## src/rtl/preg_free_list.sv

```systemverilog
// Circular FIFO of free physical register indices between commit (push) and rename (pop).
// P0 backs x0 permanently: it is never handed out and returns of it are ignored.
module preg_free_list #(
  parameter int NUM_PREGS = 64,
  parameter int ARCH_REGS = 32,
  parameter int DEPTH     = NUM_PREGS - ARCH_REGS,
  parameter int PW        = $clog2(NUM_PREGS),
  parameter int CW        = $clog2(DEPTH + 1)
) (
  input  logic          clk,
  input  logic          rst,
  input  logic          alloc_req,
  output logic          alloc_ready,
  output logic [PW-1:0] alloc_preg,
  input  logic          free_valid,
  input  logic [PW-1:0] free_preg,
  output logic [CW-1:0] free_count,
  output logic          overflow_err,
  output logic          underflow_err
);

  localparam int AW = (DEPTH > 1) ? $clog2(DEPTH) : 1;

  logic [PW-1:0] entry_q [DEPTH];
  logic [AW-1:0] head_q, head_d;
  logic [AW-1:0] tail_q, tail_d;
  logic [CW-1:0] count_q, count_d;
  logic          overflow_q, overflow_d;
  logic          underflow_q, underflow_d;

  logic full, empty, pop, eligible, push;

  assign full     = (count_q == CW'(DEPTH));
  assign empty    = (count_q == '0);
  assign pop      = alloc_req && !empty;
  assign eligible = free_valid && (free_preg != '0);
  // A full list still accepts a return when a pop frees a slot in the same cycle.
  assign push     = eligible && (!full || pop);

  always_comb begin
    head_d      = head_q;
    tail_d      = tail_q;
    count_d     = count_q + CW'(push) - CW'(pop);
    overflow_d  = overflow_q  || (eligible && full && !pop);
    underflow_d = underflow_q || (alloc_req && empty);
    if (pop)
      head_d = (head_q == AW'(DEPTH - 1)) ? '0 : head_q + AW'(1);
    if (push)
      tail_d = (tail_q == AW'(DEPTH - 1)) ? '0 : tail_q + AW'(1);
  end

  always_ff @(posedge clk) begin
    if (rst) begin
      head_q      <= '0;
      tail_q      <= '0;
      count_q     <= CW'(DEPTH);
      overflow_q  <= 1'b0;
      underflow_q <= 1'b0;
    end else begin
      head_q      <= head_d;
      tail_q      <= tail_d;
      count_q     <= count_d;
      overflow_q  <= overflow_d;
      underflow_q <= underflow_d;
    end
  end

  // Each slot reloads its reset-time index so the list starts holding P(ARCH_REGS)..P(NUM_PREGS-1).
  for (genvar gi = 0; gi < DEPTH; gi++) begin : g_entry
    always_ff @(posedge clk) begin
      if (rst)
        entry_q[gi] <= PW'(ARCH_REGS + gi);
      else if (push && (tail_q == AW'(gi)))
        entry_q[gi] <= free_preg;
    end
  end

  assign alloc_ready   = !empty;
  assign alloc_preg    = entry_q[head_q];
  assign free_count    = count_q;
  assign overflow_err  = overflow_q;
  assign underflow_err = underflow_q;

endmodule

```

## config.mk

```make
export PLATFORM = ihp-sg13g2
export DESIGN_NAME = preg_free_list
export DESIGN_NICKNAME = d
export VERILOG_FILES = /design/src/rtl/preg_free_list.sv
export SDC_FILE = /design/constraint.sdc
export NUM_CORES = 1
export LEC_CHECK = 0
export BUFFER_PORTS_ARGS = -buffer_cell sg13g2_buf_2
export CAP_MARGIN = 20
export CORE_ASPECT_RATIO = 0.75
export CORE_UTILIZATION = 40
export CTS_CLUSTER_DIAMETER = 30
export CTS_CLUSTER_SIZE = 5
export DETAILED_ROUTE_END_ITERATION = 7
export PLACE_DENSITY = 0.62
export SLEW_MARGIN = 15
export SYNTH_ARGS = -nofsm -noshare
export SYNTH_HDL_FRONTEND = slang
export SYNTH_SLANG_ARGS = --single-unit
```

## constraint.sdc

```tcl
create_clock -name clk -period 1.23 [get_ports clk]
set_input_delay 0.0615 -clock clk [delete_from_list [all_inputs] [get_ports clk]]
set_output_delay 0.0615 -clock clk [all_outputs]
set_load 0.1 [all_outputs]
```

After elaboration in Yosys (flattened, before gate mapping)
Memory sizes are Yosys's and may differ from the RTL's. A register that Yosys moved wholly into a read port is not among the register bits.
Cells that the tools add are included.
- flip-flop bits (word level): 18
- bits in writable memories: 192
- input port bits: 10
- output and inout bits: 15
- word-level logic and storage cells: 256
- memories: 1
- add/sub/neg operators: 4
- equality and inequality tests: 33
- multiplexer cells: 134
- bitwise operators: 32
- reductions and logical operators: 47
- memories (name ; depth ; width ; rd ports ; clocked after Yosys merged registers in ; write ports ; line ; source):
    entry_q ; 32 ; 6 ; 1 ; 1 ; 32 ; 24 ; logic [PW-1:0] entry_q [DEPTH];
- operators with widths (kind ; number):
    2-to-1 mux 6 bit ; 32
    2-to-1 mux 1 bit ; 98
    == test 5 bit (second input constant) ; 17
    == test 5 x 4 -> 1 bit (second input constant) ; 8
    logical AND 1 bit ; 38
    OR 1 bit ; 32
    == test 5 x 3 -> 1 bit (second input constant) ; 4
    2-to-1 mux 5 bit ; 4
    adder 5 x 1 -> 5 bit (second input constant) ; 2
    == test 5 x 2 -> 1 bit (second input constant) ; 2
    adder 6 x 1 -> 6 bit ; 1
    == test 6 bit (second input constant) ; 1
    logical NOT 6 bit ; 1
    nonzero test 6 bit ; 1
    subtractor 6 x 1 -> 6 bit ; 1
    == test 5 x 1 -> 1 bit (second input constant) ; 1
    logical NOT 5 bit ; 1
    logical NOT 1 bit ; 3
    logical OR 1 bit ; 3

Depth between registers and ports, before layout
Gate-level depths: netlist of the first run.
- depth in word-level cells: 10
- depth in mapped cells: 8
- depth with buffers taken out: 5

Least setup slack after synthesis of the first run
Ideal clock, no wire load.
- path kind: reg2reg
- start point: register count_q[2], in the netlist free_count[2]
- end point: memory entry_q[8][1] in the netlist's numbering
- setup time: 0.122 ns
- data arrival time: 1.523 ns
- data required time: 1.108 ns
- path slack: -0.415 ns
- stages on the path, launching flop included: 9
- buffers on the path: 3
- period minus slack after synthesis: 1.645 ns
- cells stage by stage: dfrbpq_1 > buf_16 > nor4_2 > nand3_1 > buf_4 > nand3_1 > buf_4 > nor4_2 > mux2_1
- RTL lines (what ; line ; source):
    from (decl) ; 27 ; logic [CW-1:0] count_q, count_d;
    from (signal assigned) ; 56 ; count_q <= CW'(DEPTH);
    from (signal assigned) ; 62 ; count_q <= count_d;
    to (decl) ; 24 ;

==> out/metrics.yaml, run 1 <==
status:
  outcome: "finished, violations left"
  violations: "fanout limit, setup timing"
drt:
  wl_metal3_mm: 19.6
  drt-total-wl_mm: 41.1
  first_pass_iters: 4
  postRouteAntennaNets: 0
  via_count: 7912
  wl_per_cell_um: 29.2
  wl_metal2_mm: 21.0
  metal4_length_um: 442
  drc: 0
  via_per_inst: 5.63
  drt_iter0_markers: 346
setup_path:
  cp_slowest_stage_delay_ns: 0.29
  cp_num_buf_inv: 3
  path_cells: "buf_8 > buf_16 > mux4_1 > mux4_1 > mux2_2 > buf_16"
  worstPathArrival_ns: 1.61
  crit_path_top_delay_cell: "mux4_1"
  cp-end-kind: "output port"
  cp_max_fo: 6
  cp-start-kind: "flip-flop"
  cp_data_required_time_ns: 1.17
  cp_top_family: "multiplexers"
  critPathKind: "reg -> out"
timing:
  max_freq_mhz: 598
  setup_violations: 34
  relSlewSlack_pct: 86.6
  drv_fanout: 1
  tns_ns: -2.69
  skew_ns: 0.0136
  finalHoldViolCount: 0
  rsz0062_at_grt: "yes"
  setup_ws_ns: -0.443
  finalCritPeriodShare_pct: 136
  period_minus_slack_ns: 1.67
  worstMarginPinSlew_ns: 0.336
  finalMaxSlewViolations: 0
synth:
  yosysMostFrequentCell: "dfrbpq_1"
  ys_top_cells_by_area: "dfrbpq_1 (50%), mux2_1 (18%), mux4_1 (9.7%), or2_1 (4.6%), nor2b_1 (3.8%)"
  synth-compound-area-share_pct: 0.940
  synth_top_area_share_pct: 49.6
  synth-seq-cells: 215
  postSynthCellCount: 954
  ys_seq_area_share_pct: 49.6
  yosysWarnings: 1
  ys.flop_type: "dfrbpq_1"
  yosysTopAreaCell: "dfrbpq_1"
  synth_mux_area_share_pct: 27.8
  synth_commonest_cells: "dfrbpq_1 (215), mux2_1 (212), or2_1 (108)"
  yosys.cell_types.count: 40
  synth_comb_area_leader: "multiplexers"
  netlist_area_mm2: 0.0212
  avgSynthCellArea_um2: 22.3
  yosys.area_share.simple_pct: 14.3
  synth_xor_area_share_pct: 0.752
global_route:
  grtUsagemetal4_pct: 0
  grt_pass1_vias: 8731
  antenna_found_initial: 0
  metal3_usage_pct: 13.7
  grt_max_degree: 17
  track_usage_pct: 7.79
  grt_pass1_wl_mm: 63.0
  top_usage_layer: "Metal2"
  grt_overflow: 0
  grt_use_metal2_pct: 17.8
cts:
  clk_latency_ns: 0.40
  root_buffer: "buf_8"
  tritoncts: "done"
  clk_path_buf_depth: 3
  clk_pin_slew_worst_paths_ns: 0.02
  htree_num_levels: 4
  numCtsBuffers: 78
  cts.sinks: 215
pwr:
  ir_worst_vdd_uv: 11100
  p_per_area_mw_per_mm2: 872
  p_leak_nw: 1740
placed_design:
  dp_cells: 1267
  placedInstanceArea_mm2: 0.0241
  port_buffers: 24
  gp_congestion: 0.436
  dpl.hpwl_mm: 29.5
layout:
  drive_gt1_share_pct: 18.1
  fin_cells: 1406
  num-nets-final: 1380
  finish.utilization_pct: 54.5
  syn2layout_area_growth_pct: 33.9
  diodes: 0
  final_design_area_no_fill_mm2: 0.0284
  fill_cells: 2679
run:
  cap_violations: 0
floorplanning:
  initial_core_util_pct: 40.7
  tapCellCount: 0
  die_area_mm2: 0.0706
  coreArea_mm2: 0.0522
  dieWidth_um: 301
  die_y_um: 235
  ios: 25
  num_rows: 52
min_path:
  hold_class: "in -> reg"
==> per-stage QoR <==
step | power, mW | hold slack (ns) | worst slack [ns]
2_1_floorplan | 11.0 | 0.264 | -0.187
4_1_cts | 24.8 | 0.00521 | -0.483
6_report | 24.8 | 0.0444 | -0.443
3_3_place_gp | 11.6 | 0.276 | -0.122
5_1_grt | 25.5 | 0.0377 | -0.536
3_5_place_dp | 11.6 | 0.279 | -0.150
==> final timing paths <==
path,startpoint,to,slack (ns),cells after the start
min reg2reg,underflow_err$_SDFF_PP0_,underflow_err$_SDFF_PP0_,0.29,2
min,alloc_req,underflow_err$_SDFF_PP0_,0.04,4
max reg2reg,free_count[2]$_SDFF_PP0_,entry_q[3][3]$_SDFFCE_PN0P_,-0.02,8
max,flip-flop,alloc_preg[2],-0.44,6
==> final cells by class <==
type	instances	area, um2	area share [%]
sequential	215	10500	37.1
multi-input combinational	618	9410	33.1
clock buffer	84	3720	13.1
timing repair buffer	234	2960	10.4
tie	215	1560	5.49
clock inverter	32	200	0.702
inverter	8	47.2	0.166
==> cell usage in the layout, fill, tap and decap left out, drive strengths merged <==
cell type / n
nand2b: 5
nand4: 13
buf: 317
a21oi: 15
inv: 40
tiehi: 215
nand3b: 2
or2: 108
and4: 11
a22oi: 1
and3: 3
mux2: 212
nand3: 11
nor4: 7
nor3: 14
a221oi: 2
dlygate4sd3: 1
o21ai: 2
nand2: 6
and2: 7
xor2: 5
nor2: 42
or4: 1
nor2b: 91
mux4: 54
dfrbpq: 215
xnor2: 6
==> what timing repair did <==
action / 4_1_cts / 5_1_grt
setup endpoints to repair: 61 / 193
setup buffers: 8 / 16
resized for setup: 18 / 28
hold endpoints to repair: 3 / 0
pin swaps: 9 / 19
hold buffers: 1 / 0
==> cell families (layout without fill, tap and decap cells) <==
kind of cell,count (synthesis),after routing
AND/OR/NAND/NOR,321,321
multiplexers,266,266
flip-flops,215,215
buffers and inverters,120,358
AO/OA/AOI/OAI,20,20
XOR/XNOR,11,11
other,1,215
==> report_power, final <==
part / internal [mW] / switching, mW
combinational: 1.20 / 1.28
sequential: 9.17 / 0.0677
clock: 9.74 / 3.35
==> layer usage <==
layer,part of all wire (%),vias up
Metal1,-,4211
Metal2,51,3610
Metal3,48,91
Metal4,1.1,0
Metal5,0,-
==> worst min-delay path, cell delays in order <==
cell and delay, ns:
buf_2 0.07, buf_1 0.13, a21oi_1 0.09, nor2_1 0.03
==> registers in the layout, summed over array words and instances (netlist names), named ones only <==
signal and count:
overflow_err 1, entry_q 192, free_count 6, underflow_err 1
head_q 5, tail_q 5
(Power assumes the default switching activity.)
==> run 2, diff against run 1 <==
--- a/config.mk
+++ b/config.mk
@@ -7,12 +7,15 @@
 export LEC_CHECK = 0
 export BUFFER_PORTS_ARGS = -buffer_cell sg13g2_buf_2
 export CAP_MARGIN = 20
-export CORE_ASPECT_RATIO = 0.75
+export CELL_PAD_IN_SITES_DETAIL_PLACEMENT = 0
+export CELL_PAD_IN_SITES_GLOBAL_PLACEMENT = 1
+export CORE_ASPECT_RATIO = 0.7
 export CORE_UTILIZATION = 40
 export CTS_CLUSTER_DIAMETER = 30
 export CTS_CLUSTER_SIZE = 5
 export DETAILED_ROUTE_END_ITERATION = 7
-export PLACE_DENSITY = 0.62
+export HOLD_SLACK_MARGIN = 0.03
+export PLACE_DENSITY = 0.7
 export SLEW_MARGIN = 15
 export SYNTH_ARGS = -nofsm -noshare
 export SYNTH_HDL_FRONTEND = slang
==> run 2 against run 1 <==
Net effect: the flow still finishes with violations (fanout limit, setup timing); global-route usage barely moved; via count fell by 1.3%; register-to-register slack got worse by 0.03 ns; routed wire length rose by 0.77%; critical endpoint is now alloc_preg[5].
==> out/metrics.yaml, run 2 (synthesized netlist as in run 1, its figures left out) <==
drt:
  drc: 0
  drt-total-wl_mm: 41.4
  via_count: 7809
  drt_iter0_markers: 287
  wl_per_cell_um: 29.0
  first_pass_iters: 4
  via_per_inst: 5.47
  postRouteAntennaNets: 0
setup_path:
  cp_num_buf_inv: 3
  cp_max_fo: 6
  cp_slowest_stage_delay_ns: 0.25
  crit_path_top_delay_cell: "mux4_1"
  ff2ff_path_depth: 10
  cp_data_required_time_ns: 1.17
  path_depth: 6
  cp-end-kind: "output port"
  cp_top_family: "multiplexers"
  worstPathArrival_ns: 1.58
  cp-start-kind: "flip-flop"
  path_cells: "buf_8 > buf_16 > mux4_1 > mux2_1 > mux4_1 > buf_16"
  critPathKind: "reg -> out"
layout:
  largest-register: "entry_q"
  finish.utilization_pct: 56.7
  drive_gt1_share_pct: 19.6
  num-nets-final: 1381
  fill_cells: 2596
  syn2layout_area_growth_pct: 38.8
  diodes: 0
  final_cell_mix: "tiehi (215), mux2_1 (206), dfrbpq_1 (206), buf_1 (123), buf_16 (109)"
  largest_reg_flops: 192
  final_common_cell: "tiehi"
  fin_cells: 1427
min_path:
  hold_depth: 4
  hold_class: "in -> reg"
cts:
  numCtsBuffers: 83
  clk_latency_ns: 0.40
  clk_pin_slew_worst_paths_ns: 0.02
  root_buffer: "buf_8"
  htree_num_levels: 4
  cts.sinks: 215
  clk_path_buf_depth: 3
  tritoncts: "done"
global_route:
  antenna_found_initial: 0
  grt_overflow: 0
  grtUsagemetal4_pct: 0.0674
  track_usage_pct: 7.82
  grt_pass1_vias: 8679
  grt_pass1_wl_mm: 63.5
  grt_use_metal2_pct: 17.6
  metal3_usage_pct: 14.0
  top_usage_layer: "Metal2"
  grt_max_degree: 17
timing:
  worstMarginPinSlew_ns: 0.287
  drv_fanout: 1
  relSlewSlack_pct: 88.6
  max_freq_mhz: 609
  skew_ns: 0.00864
  period_minus_slack_ns: 1.64
  rsz0062_at_grt: "yes"
  finalCritPeriodShare_pct: 133
  finalMaxSlewViolations: 0
  setup_violations: 175
  timing.hold.ws_ns: 0.0493
  finalHoldViolCount: 0
  setup_ws_ns: -0.412
placed_design:
  post-place-ws_ns: -0.129
  gp_congestion: 0.442
  dpl.hpwl_mm: 29.5
  port_buffers: 24
  dp_cells: 1261
pwr:
  p_leak_nw: 1690
  p_per_area_mw_per_mm2: 931
  ir_worst_vdd_uv: 10700
floorplanning:
  ios: 25
  tapCellCount: 0
  initial_core_util_pct: 40.8
  num_rows: 50
  dieWidth_um: 310
  die_y_um: 228
  coreArea_mm2: 0.0520
  die_area_mm2: 0.0707
run:
  cap_violations: 0
status:
  violations: "fanout limit, setup timing"
  outcome: "finished, violations left"
[run 2: changes by cell type in the layout (fill, tap and decap cells not counted), sizes merged]
cell / delta
inv: +7
dlygate4sd3: +1
buf: +13
[run 2: cell type report]
class | instances | area (um2) | share of cell area, %
clock buffers | 102 | 4500 | 15.3
clock inverters | 39 | 247 | 0.837
inverters | 8 | 47.2 | 0.160
multi-input cells | 618 | 9410 | 31.9
flip-flops and latches | 215 | 10500 | 35.8
tie cells | 215 | 1560 | 5.29
repair buffers | 230 | 3160 | 10.7
[run 2: worst paths after layout]
| path | startpoint | end | slack, ns |
|---|---|---|---|
| setup / recovery | flip-flop | alloc_preg[5] | -0.41 |
| hold / removal | rst | tail_q[4]$_SDFFE_PP0P_ | 0.05 |
| setup reg to reg | free_count[0]$_SDFF_PP0_ | entry_q[15][2]$_SDFFCE_PN1P_ | -0.05 |
| hold reg to reg | underflow_err$_SDFF_PP0_ | underflow_err$_SDFF_PP0_ | 0.28 |
[run 2: layer usage]
metal | up-vias | wire length, um
Metal4 | 0 | 474
Metal3 | 71 | 20400
Metal1 | 4231 | -
Metal5 | - | 0
Metal2 | 3507 | 20500
[run 2: worst register-to-register path, stage by stage, from the launching register on]
cell and delay [ns]:
dfrbpq_2 0.18, nor4_2 0.04, buf_2 0.09, buf_1 0.07
nand3_1 0.05, buf_1 0.08, buf_2 0.08, nand4_1 0.26
buf_4 0.19, nor3_2 0.08, a21oi_1 0.05
[run 2: per-stage QoR]
step | area, um2 | TNS [ns] | power, mW
floorplan | 23000 | -25.51 | 11.0
global placement | 24000 | -2.38 | 11.6
detailed placement | 24000 | -7.24 | 11.6
CTS | 29300 | -12.01 | 27.4
global route | 29500 | -18.97 | 28.1
finish | 29500 | -4.80 | 27.4
[run 2: where the power goes]
group / switching, mW / internal [mW] / total, mW
combinational: 1.33 / 1.37 / 2.70
sequential: 0.0634 / 9.17 / 9.23
clock: 3.77 / 11.8 / 15.5
total: 5.16 / 22.3 / 27.4
[run 2: repair_timing]
| action | 4_1_cts | 5_1_grt |
|---|---|---|
| setup endpoints to repair | 186 | 219 |
| hold buffers | 2 | 0 |
| resized for setup | 45 | 18 |
| pin swaps | 13 | 11 |
| setup buffers | 18 | 7 |
| gates cloned | 0 | 0 |
| hold endpoints to repair | 3 | 0 |
==> run 3, diff against run 2 <==
--- a/config.mk
+++ b/config.mk
@@ -5,6 +5,7 @@
 export SDC_FILE = /design/constraint.sdc
 export NUM_CORES = 1
 export LEC_CHECK = 0
+export ABC_AREA = 1
 export BUFFER_PORTS_ARGS = -buffer_cell sg13g2_buf_2
 export CAP_MARGIN = 20
 export CELL_PAD_IN_SITES_DETAIL_PLACEMENT = 0
@@ -15,7 +16,8 @@
 export CTS_CLUSTER_SIZE = 5
 export DETAILED_ROUTE_END_ITERATION = 7
 export HOLD_SLACK_MARGIN = 0.03
-export PLACE_DENSITY = 0.7
+export PLACE_DENSITY = 0.74
+export RECOVER_POWER = 100
 export SLEW_MARGIN = 15
 export SYNTH_ARGS = -nofsm -noshare
 export SYNTH_HDL_FRONTEND = slang
==> run 3 against run 2 <==
Net effect: the flow still finishes with violations (fanout limit, setup timing); setup slack worse by 0.056 ns; first-iteration DRC count up 58%; cell count increased by 25%; combinational power grew 3%; non-clock buffer count increased by 87; core utilization grew 4.0 points; power down 7.7%; critical path depth grew 6; cell area fell by 5.1%; sequential power hardly changed; clock skew decreased by 0.00092 ns.
==> out/metrics.yaml, run 3 <==
status:
  outcome: "finished, violations left"
  violations: "fanout limit, setup timing"
cts:
  numCtsBuffers: 79
  root_buffer: "buf_8"
  cts.sinks: 215
  tritoncts: "done"
  clk_path_buf_depth: 3
  htree_num_levels: 4
  clk_pin_slew_worst_paths_ns: 0.02
  clk_latency_ns: 0.39
placed_design:
  post-place-ws_ns: -0.250
  gp_congestion: 0.469
  dpl.hpwl_mm: 34.1
  dp_cells: 1592
  port_buffers: 24
drt:
  top_layer: "Metal5"
  drt_iter0_markers: 453
  first_pass_iters: 4
  postRouteAntennaNets: 0
  metal4_length_mm: 1.13
  wl_metal2_mm: 21.6
  wl_per_cell_um: 25.6
  drt-total-wl_mm: 45.7
  via_per_inst: 5.44
  via_count: 9733
  drc: 0
  wl_metal3_mm: 22.9
layout:
  regArea_mm2: 0.0105
  num-nets-final: 1760
  multiInputGateArea_mm2: 0.00711
  largest-register: "entry_q"
  syn2layout_area_growth_pct: 47.6
  final_common_cell: "tiehi"
  fill_cells: 2416
  diodes: 0
  drive_gt1_share_pct: 23.5
  largest_reg_flops: 192
  fin_cells: 1788
  final_cell_mix: "tiehi (215), dfrbpq_1 (209), buf_1 (189), o21ai_1 (180), inv_1 (169)"
synth:
  yosysWarnings: 1
  yosysTopAreaCell: "dfrbpq_1"
  synth-seq-cells: 215
  postSynthCellCount: 1206
  ys_seq_area_share_pct: 55.6
  ys.flop_type: "dfrbpq_1"
  ys_top_cells_by_area: "dfrbpq_1 (56%), o21ai_1 (8.6%), a22oi_1 (6.9%), nand2_1 (4.9%), a21oi_1 (4.8%)"
  netlist_area_mm2: 0.0190
  avgSynthCellArea_um2: 15.7
  yosys.cell_types.count: 30
  yosysMostFrequentCell: "dfrbpq_1"
  synth_commonest_cells: "dfrbpq_1 (215), o21ai_1 (180), inv_1 (168)"
  synth_top_area_share_pct: 55.6
min_path:
  hold_class: "in -> reg"
global_route:
  grt_pass1_wl_mm: 69.3
  grt_pass1_vias: 10200
  grt_max_degree: 17
  track_usage_pct: 9.31
  antenna_found_initial: 0
  grt_overflow: 0
timing:
  worstMarginPinSlew_ns: 0.422
  finalCritPeriodShare_pct: 138
  finalMaxSlewViolations: 0
  max_freq_mhz: 589
  setup_violations: 149
  finalHoldViolCount: 0
  setup_ws_ns: -0.468
  period_minus_slack_ns: 1.70
  relSlewSlack_pct: 83.2
  skew_ns: 0.00772
  drv_fanout: 1
  rsz0062_at_grt: "yes"
setup_path:
  cp_max_fo: 6
  cp_data_required_time_ns: 1.17
  worstPathArrival_ns: 1.64
  cp-end-kind: "output port"
  critPathKind: "reg -> out"
  cp-start-kind: "flip-flop"
pwr:
  p_per_area_mw_per_mm2: 906
  ir_worst_vdd_uv: 40800
  p_leak_nw: 1360
  finalPower_mw: 25.3
floorplanning:
  tapCellCount: 0
  ios: 25
  dieWidth_um: 295
  num_rows: 47
  die_area_mm2: 0.0641
  coreArea_mm2: 0.0461
  die_y_um: 217
  initial_core_util_pct: 41.1
run:
  cap_violations: 0
## run 3: final timing paths
| kind | from | end | slack (ns) | cells after the start |
|---|---|---|---|---|
| worst max register to register | free_count[2]$_SDFF_PP0_ | free_count[5]$_SDFF_PP1_ | -0.16 | 14 |
| worst min register to register | entry_q[0][1]$_SDFFCE_PN0P_ | entry_q[0][1]$_SDFFCE_PN0P_ | 0.28 | 2 |
| worst min-delay path | free_preg[3] | entry_q[30][3]$_SDFFCE_PN1P_ | 0.09 | 3 |
| worst max-delay path | flip-flop | alloc_preg[4] | -0.47 | 12 |
## run 3: repair_timing
item | in CTS | in global routing
setup buffers | 50 | 50
gates resized for setup | 45 | 98
pin swaps | 34 | 76
hold buffers | 5 | 0
hold endpoints to repair | 17 | 0
setup endpoints to repair | 32 | 212
## run 3: report_power, final
group          switching (mW)  internal [mW]
clock                    3.40           9.92
sequential             0.0666           9.16
combinational            1.68           1.11
total                    5.14           20.2
## run 3: critical path, stage by stage, from the launching register on
cell	delay (ns)
dfrbpq_2	0.20
buf_8	0.08
inv_8	0.04
buf_16	0.07
buf_4	0.07
buf_1	0.08
a21oi_2	0.08
o21ai_1	0.06
nand3_1	0.05
nand3_1	0.09
o21ai_1	0.11
a21o_1	0.21
buf_16	0.11
## run 3: metal layers
metal   up-vias  GRT usage [%]
Metal5        -              0
Metal4        8         0.0468
Metal3      205           17.1
Metal2     4384           20.3
Metal1     5136              -
## run 3: kinds of logic after synthesis
group                  count (synthesis)  share of synthesized area, %
AO/OA/AOI/OAI                        414                          21.2
XOR/XNOR                               5                         0.383
buffers and inverters                260                          8.74
flip-flops                           215                          55.6
multiplexers                           1                        0.0957
other                                  1                        0.0383
AND/OR/NAND/NOR                      310                          14.0
## run 3: stage by stage
step | util (%) | hold WS (ns) | TNS (ns) | cell area [um2]
2_1_floorplan | - | 0.191 | -25.42 | 21200
3_3_place_gp | 49.1 | 0.275 | -0.801 | 22700
3_5_place_dp | 49.1 | 0.277 | -1.04 | 22700
4_1_cts | 59.3 | 0.0687 | -2.99 | 27400
5_1_grt | 60.6 | 0.0904 | -38.83 | 28000
6_report | 60.6 | 0.0927 | -7.46 | 28000
## run 3: layout make-up
class	count	share of cell area (%)
Clock buffer	87	13.6
Inverter	192	4.18
Sequential cell	215	37.7
Multi-Input combinational cell	730	25.4
Tie cell	215	5.58
Timing Repair Buffer	317	12.9
Clock inverter	32	0.720
